<file path="src/rtl/conv_acc_feeder.sv">
// Host-side feeder for the convolution accelerator: buffers upstream IFM and
// weight streams, presents FIFO heads, stalls on missing words and sequences
// one convolution per command while counting delivered words and stalls.
module conv_acc_feeder #(
   parameter int FIFO_DEPTH = 16,
   parameter int ADDR_W     = 4,
   parameter int IFM_W      = 64,
   parameter int WGT_W      = 32
) (
   input  logic             clk,
   input  logic             rst,
   input  logic             cmd_valid,
   output logic             cmd_ready,
   input  logic [31:0]      cmd_ci,
   input  logic [31:0]      cmd_co,
   input  logic [IFM_W-1:0] s_ifm_data,
   input  logic             s_ifm_valid,
   output logic             s_ifm_ready,
   input  logic [WGT_W-1:0] s_wgt_data,
   input  logic             s_wgt_valid,
   output logic             s_wgt_ready,
   output logic             start_conv,
   output logic [31:0]      cfg_ci,
   output logic [31:0]      cfg_co,
   output logic [IFM_W-1:0] ifm,
   output logic [WGT_W-1:0] weight,
   input  logic             ifm_read,
   input  logic             wgt_read,
   input  logic             end_op,
   output logic             stall,
   output logic             busy,
   output logic             done,
   output logic [31:0]      ifm_cnt,
   output logic [31:0]      wgt_cnt,
   output logic [31:0]      stall_cnt
);

   typedef enum logic [1:0] {S_IDLE, S_START, S_RUN, S_DONE} state_t;

   state_t state_q, state_d;

   logic [IFM_W-1:0] ifm_mem_q [FIFO_DEPTH];
   logic [WGT_W-1:0] wgt_mem_q [FIFO_DEPTH];
   logic [ADDR_W:0]  ifm_wp_q, ifm_rp_q, wgt_wp_q, wgt_rp_q;
   logic [31:0]      cfg_ci_q, cfg_ci_d, cfg_co_q, cfg_co_d;
   logic [31:0]      ifm_cnt_q, ifm_cnt_d, wgt_cnt_q, wgt_cnt_d, stall_cnt_q, stall_cnt_d;

   logic ifm_empty, ifm_full, wgt_empty, wgt_full;
   logic ifm_push, wgt_push, ifm_pop, wgt_pop, run;

   assign ifm_empty = (ifm_wp_q == ifm_rp_q);
   assign wgt_empty = (wgt_wp_q == wgt_rp_q);
   assign ifm_full  = (ifm_wp_q[ADDR_W] != ifm_rp_q[ADDR_W]) &&
                      (ifm_wp_q[ADDR_W-1:0] == ifm_rp_q[ADDR_W-1:0]);
   assign wgt_full  = (wgt_wp_q[ADDR_W] != wgt_rp_q[ADDR_W]) &&
                      (wgt_wp_q[ADDR_W-1:0] == wgt_rp_q[ADDR_W-1:0]);

   // Ready depends only on registered occupancy, never on a same-cycle pop.
   assign s_ifm_ready = !ifm_full;
   assign s_wgt_ready = !wgt_full;
   assign ifm_push    = s_ifm_valid && !ifm_full;
   assign wgt_push    = s_wgt_valid && !wgt_full;

   assign run   = (state_q == S_RUN);
   // A missing word on either side freezes the accelerator; neither side pops
   // since both reads will be re-presented.
   assign stall   = run && ((ifm_read && ifm_empty) || (wgt_read && wgt_empty));
   assign ifm_pop = run && ifm_read && !stall;
   assign wgt_pop = run && wgt_read && !stall;

   assign ifm    = ifm_empty ? '0 : ifm_mem_q[ifm_rp_q[ADDR_W-1:0]];
   assign weight = wgt_empty ? '0 : wgt_mem_q[wgt_rp_q[ADDR_W-1:0]];

   assign cmd_ready  = (state_q == S_IDLE);
   assign start_conv = (state_q == S_START);
   assign done       = (state_q == S_DONE);
   assign busy       = (state_q != S_IDLE);
   assign cfg_ci     = cfg_ci_q;
   assign cfg_co     = cfg_co_q;
   assign ifm_cnt    = ifm_cnt_q;
   assign wgt_cnt    = wgt_cnt_q;
   assign stall_cnt  = stall_cnt_q;

   // FIFO storage; contents are discarded on reset by clearing the pointers.
   always_ff @(posedge clk) begin
      if (ifm_push) ifm_mem_q[ifm_wp_q[ADDR_W-1:0]] <= s_ifm_data;
      if (wgt_push) wgt_mem_q[wgt_wp_q[ADDR_W-1:0]] <= s_wgt_data;
   end

   // FIFO pointers advance on push / pop.
   always_ff @(posedge clk or posedge rst) begin
      if (rst) begin
         ifm_wp_q <= '0;
         ifm_rp_q <= '0;
         wgt_wp_q <= '0;
         wgt_rp_q <= '0;
      end else begin
         if (ifm_push) ifm_wp_q <= ifm_wp_q + 1'b1;
         if (ifm_pop)  ifm_rp_q <= ifm_rp_q + 1'b1;
         if (wgt_push) wgt_wp_q <= wgt_wp_q + 1'b1;
         if (wgt_pop)  wgt_rp_q <= wgt_rp_q + 1'b1;
      end
   end

   // Next-state: command sequencing, config latch and counters.
   always_comb begin
      state_d     = state_q;
      cfg_ci_d    = cfg_ci_q;
      cfg_co_d    = cfg_co_q;
      ifm_cnt_d   = ifm_cnt_q + {31'd0, ifm_pop};
      wgt_cnt_d   = wgt_cnt_q + {31'd0, wgt_pop};
      stall_cnt_d = stall_cnt_q + {31'd0, stall};
      case (state_q)
         S_IDLE: if (cmd_valid) begin
            cfg_ci_d    = cmd_ci;
            cfg_co_d    = cmd_co;
            ifm_cnt_d   = '0;
            wgt_cnt_d   = '0;
            stall_cnt_d = '0;
            state_d     = S_START;
         end
         S_START: state_d = S_RUN;
         S_RUN:   if (end_op) state_d = S_DONE;
         S_DONE:  state_d = S_IDLE;
         default: state_d = S_IDLE;
      endcase
   end

   // State, config and counter registers.
   always_ff @(posedge clk or posedge rst) begin
      if (rst) begin
         state_q     <= S_IDLE;
         cfg_ci_q    <= '0;
         cfg_co_q    <= '0;
         ifm_cnt_q   <= '0;
         wgt_cnt_q   <= '0;
         stall_cnt_q <= '0;
      end else begin
         state_q     <= state_d;
         cfg_ci_q    <= cfg_ci_d;
         cfg_co_q    <= cfg_co_d;
         ifm_cnt_q   <= ifm_cnt_d;
         wgt_cnt_q   <= wgt_cnt_d;
         stall_cnt_q <= stall_cnt_d;
      end
   end

endmodule

</file>
<file path="config.mk">
export PLATFORM = asap7
export DESIGN_NAME = conv_acc_feeder
export DESIGN_NICKNAME = d
export VERILOG_FILES = /design/src/rtl/conv_acc_feeder.sv
export SDC_FILE = /design/constraint.sdc
export NUM_CORES = 2
export LEC_CHECK = 0
export BUFFER_PORTS_ARGS = -buffer_cell BUFx4_ASAP7_75t_R
export CORE_ASPECT_RATIO = 1.4
export CORE_MARGIN = 1
export CORE_UTILIZATION = 50
export CORNER = TC
export DETAILED_ROUTE_END_ITERATION = 10
export HOLD_SLACK_MARGIN = 3.0
export PLACE_DENSITY = 0.69
export SYNTH_ARGS = -nofsm -noshare
export SYNTH_HDL_FRONTEND = slang
export SYNTH_SLANG_ARGS = --single-unit
</file>
<file path="constraint.sdc">
# times in ps, capacitances in fF
create_clock -name clk -period 665 [get_ports clk]
set_clock_uncertainty 10 [all_clocks]
set_input_delay 66.5 -clock clk [delete_from_list [all_inputs] [get_ports clk]]
set_output_delay 66.5 -clock clk [all_outputs]
set_load 3 [all_outputs]
</file>
==> results.cfg <==
[status]
status = completed

[hold_path]
min_from = s_wgt_data[30]
hold_path.class = in2reg

[cells_and_area]
final_layout_size_suffix_gt1_frac = 0.2567
final_area_um2 = 1295
area_delta_synth_final_pct = 7.630
stdcell_count = 10480
final_core_util = 0.5410
nets = 10040
final_cell_mix = AO21x1, DFFHQNx1, NOR2x1
insertedDiodeCount = 0
final_common_cell = AO21x1

[clock_tree]
clkTransAtPathRegs_ps = 22
cts_buffers = 88
cts_setup_buffers = 0
cts_tree = built
clk_latency_ps = 106
htree_levels = 3
root_buffer = BUFx16f
clock-sinks = 1718
clockBufferDepth = 3

[timing]
grt_setup_unrepaired = no
min_period_over_period = 0.9986
slew_headroom = 0.01008
finalSetupTns_ps = 0
worst_pin_slew_ps = 316.8
hold_violations = 0
fmax_ghz = 1.506
final.min_clock_period_ps = 664.0
finalMaxSlewViolations = 0
setup_viol = 0

[yosys]
synthAdderAreaFrac = 0
syn_avg_cell_area_um2 = 0.1276
yosys.area_share.simple = 0.2324
synth_xor_area_frac = 0.005539
synth_compound_area_frac = 0.2332
netlist_area_um2 = 1203
synth_comb_area_leader = compound AO/OA/AOI/OAI gates
ys_types = 38
yosysWarnings = 1
yosysSeqAreaShare = 0.4297
yosys_register_bits = 1718
synth_cells = 9428

[job]
cap_violations = 0

[worst_setup_path]
crit_start = ifm_rp_q[0]
cp-end-kind = primary output
crit_fanout = 109
slowest_stage = DFFASRHQNx1
cpPeakStageDelay_ps = 109
arrival_ps = 588
path_cells = BUFx6f -> BUFx10 -> OA211x2 -> OR3x1 -> OA211x2 -> OA21x2 -> BUFx4
path_buf_inv = 3
cp_data_required_time_ps = 589
critPathLaunchType = flip-flop
r2r-start = ifm_rp_q[3]
cp_top_family = compound AO/OA/AOI/OAI gates
worstSetupPathType = reg2out
cpMostUsedCell = OA211x2

[power_and_ir_drop]
comb_power_share = 0.465
power.total_w = 0.01826
p_sw_frac = 0.3360
p_sw_w = 0.006133
powerDensity_nw_per_um2 = 14100
vdd.ir_drop.worst_v = 0.005322
clkPwrFrac = 0.152
seq_power_share = 0.382
p_leak_nw = 1041
p_int_w = 0.01212

[floorplanning]
initial_core_util = 0.5027
die_area_um2 = 2609
io-pin-count = 431
core_um2 = 2393
die_x_um = 43.45
die_h_um = 60.04
rows = 214

[placed_design]
hpwl_um = 15890
dp.cells = 9888
io_buffer_count = 430
gp_congestion = 0.5654
postPlaceCellArea_um2 = 1210

[global_routing]
grt-ovfl-total = 0
grt_first_pass_wirelength_um = 40660
grt_use_total = 0.1195
grt_pass1_vias = 74030
grt_start_max_net_pins = 170

[route]
drc = 0
wl_m4_um = 2367
via_count = 82250
drt_iter0_markers = 1903
totalWireLength_um = 27020
firstDrtPassIters = 4
antenna_left = 0
vias_per_cell = 7.848
wl_per_cell_um = 2.578
m2Wirelength_um = 10100
wl_m3_um = 13980
==> path summary, 6_finish.rpt <==
| kind | to | slack [ps] | depth (start not counted) |
|---|---|---|---|
| worst max-delay path | ifm[59] | 1 | 7 |
| worst min-delay path | wgt_mem_q[0][30] | 24 | 5 |
| worst max register to register | ifm_mem_q[14][21] | 156 | 7 |
| worst min register to register | wgt_cnt[4] | 52 | 1 |
| max in group asynchronous | ifm_cnt[25] | 426 | 6 |
| min in group asynchronous | cfg_co[4] | 34 | 5 |
==> sequential cells by signal (all words and copies together), names as in the netlist <==
register   cells
ifm_mem_q   1024
wgt_wp_q       5
stall_cnt     32
ifm_cnt       32
wgt_rp_q       5
state_q        2
wgt_mem_q    512
ifm_wp_q       5
wgt_cnt       32
cfg_ci        32
ifm_rp_q       5
cfg_co        32
==> cell type report <==
type / instances / area [um^2]
fillers: 11770 / 1098
multi-input cells: 5956 / 566.7
flip-flops and latches: 1718 / 516.9
repair buffers: 1012 / 94.45
clock buffers: 134 / 48.81
inverters: 914 / 40.28
well taps: 536 / 15.63
tie cells: 182 / 7.961
clock inverters: 29 / 3.922
==> routing by layer <==
layer   GRT usage  share of wire
M2         0.2751           0.37
M4        0.01996          0.088
M5        0.01760          0.021
M3         0.2644           0.52
M7     0.00006298        0.00011
M6     0.00002344              0
==> synthesized netlist by cell type <==
| master | n | area [um^2] |
|---|---|---|
| OA21x2 | 338 | 34.50 |
| BUFx2 | 562 | 40.97 |
| NOR2x1 | 1450 | 126.8 |
| XNOR2x2 | 21 | 3.368 |
| AO21x1 | 1569 | 137.3 |
| AOI22x1 | 1 | 0.1458 |
| AO32x1 | 1 | 0.1166 |
| NAND2x1 | 808 | 70.68 |
| AND3x1 | 147 | 12.86 |
| OR5x1 | 34 | 3.966 |
| AND5x2 | 14 | 4.082 |
| OA211x2 | 774 | 90.28 |
| INVx2 | 1 | 0.05832 |
| XOR2x2 | 14 | 2.245 |
| BUFx4f | 25 | 2.916 |
| DFFASRHQNx1 | 182 | 68.99 |
| BUFx3 | 139 | 12.16 |
| OR2x2 | 87 | 7.611 |
| OAI21x1 | 72 | 8.398 |
| INVx4 | 1 | 0.08748 |
| BUFx12f | 57 | 14.96 |
| XNOR2x1 | 6 | 1.050 |
| AND5x1 | 38 | 4.432 |
| OR4x1 | 37 | 3.776 |
| DFFHQNx1 | 1536 | 447.9 |
| AOI21x1 | 3 | 0.3499 |
| OA31x2 | 22 | 4.811 |
| AO31x2 | 16 | 3.732 |
| TIEHIx1 | 1 | 0.04374 |
| AND4x1 | 60 | 6.124 |
| AOI221x1 | 3 | 0.6124 |
| AO221x1 | 2 | 0.2916 |
| OR3x1 | 346 | 30.27 |
| INVx3 | 1 | 0.07290 |
| INVx1 | 911 | 39.85 |
| NOR3x1 | 11 | 1.764 |
| AND2x2 | 82 | 7.173 |
| BUFx6f | 56 | 8.165 |
==> kinds of logic after synthesis <==
| kind of cell | Yosys count |
|---|---|
| flip-flops | 1718 |
| AND/OR/NAND/NOR | 3114 |
| buffers and inverters | 1753 |
| AO/OA/AOI/OAI | 2801 |
| XOR/XNOR | 41 |
| other | 1 |
==> metrics by stage <==
stage               setup slack, ps  hold WS (ps)
floorplan                     91.31         48.65
global placement              131.3         52.51
detailed placement            134.6         51.84
CTS                           27.09         4.328
global route                  13.81         13.01
finish                       0.9528         23.70
==> worst min-delay path: cells and delay by family <==
kind                   cells  cell delay [ps]
AOI/OAI and AO/OA          1               18
buffers and inverters      3               57
and+or+nand+nor            1               16
==> power groups by stage <==
stage / clock network [W] / registers (W) / logic, W
global route: 0.00288 / 0.00707 / 0.00888
global placement: 0 / 0.00707 / 0.00826
CTS: 0.00280 / 0.00699 / 0.00846
floorplan: 0 / 0.00694 / 0.00725
detailed placement: 0 / 0.00709 / 0.00831
finish: 0.00278 / 0.00698 / 0.00850
==> what timing repair did <==
action | 4_1_cts | 5_1_grt
hold endpoints to repair | 1656 | 0
setup endpoints to repair | 1 | 0
hold buffers | 428 | 0
gates resized for setup | 1 | 0
No activity file was read; power rests on OpenSTA's default activity.
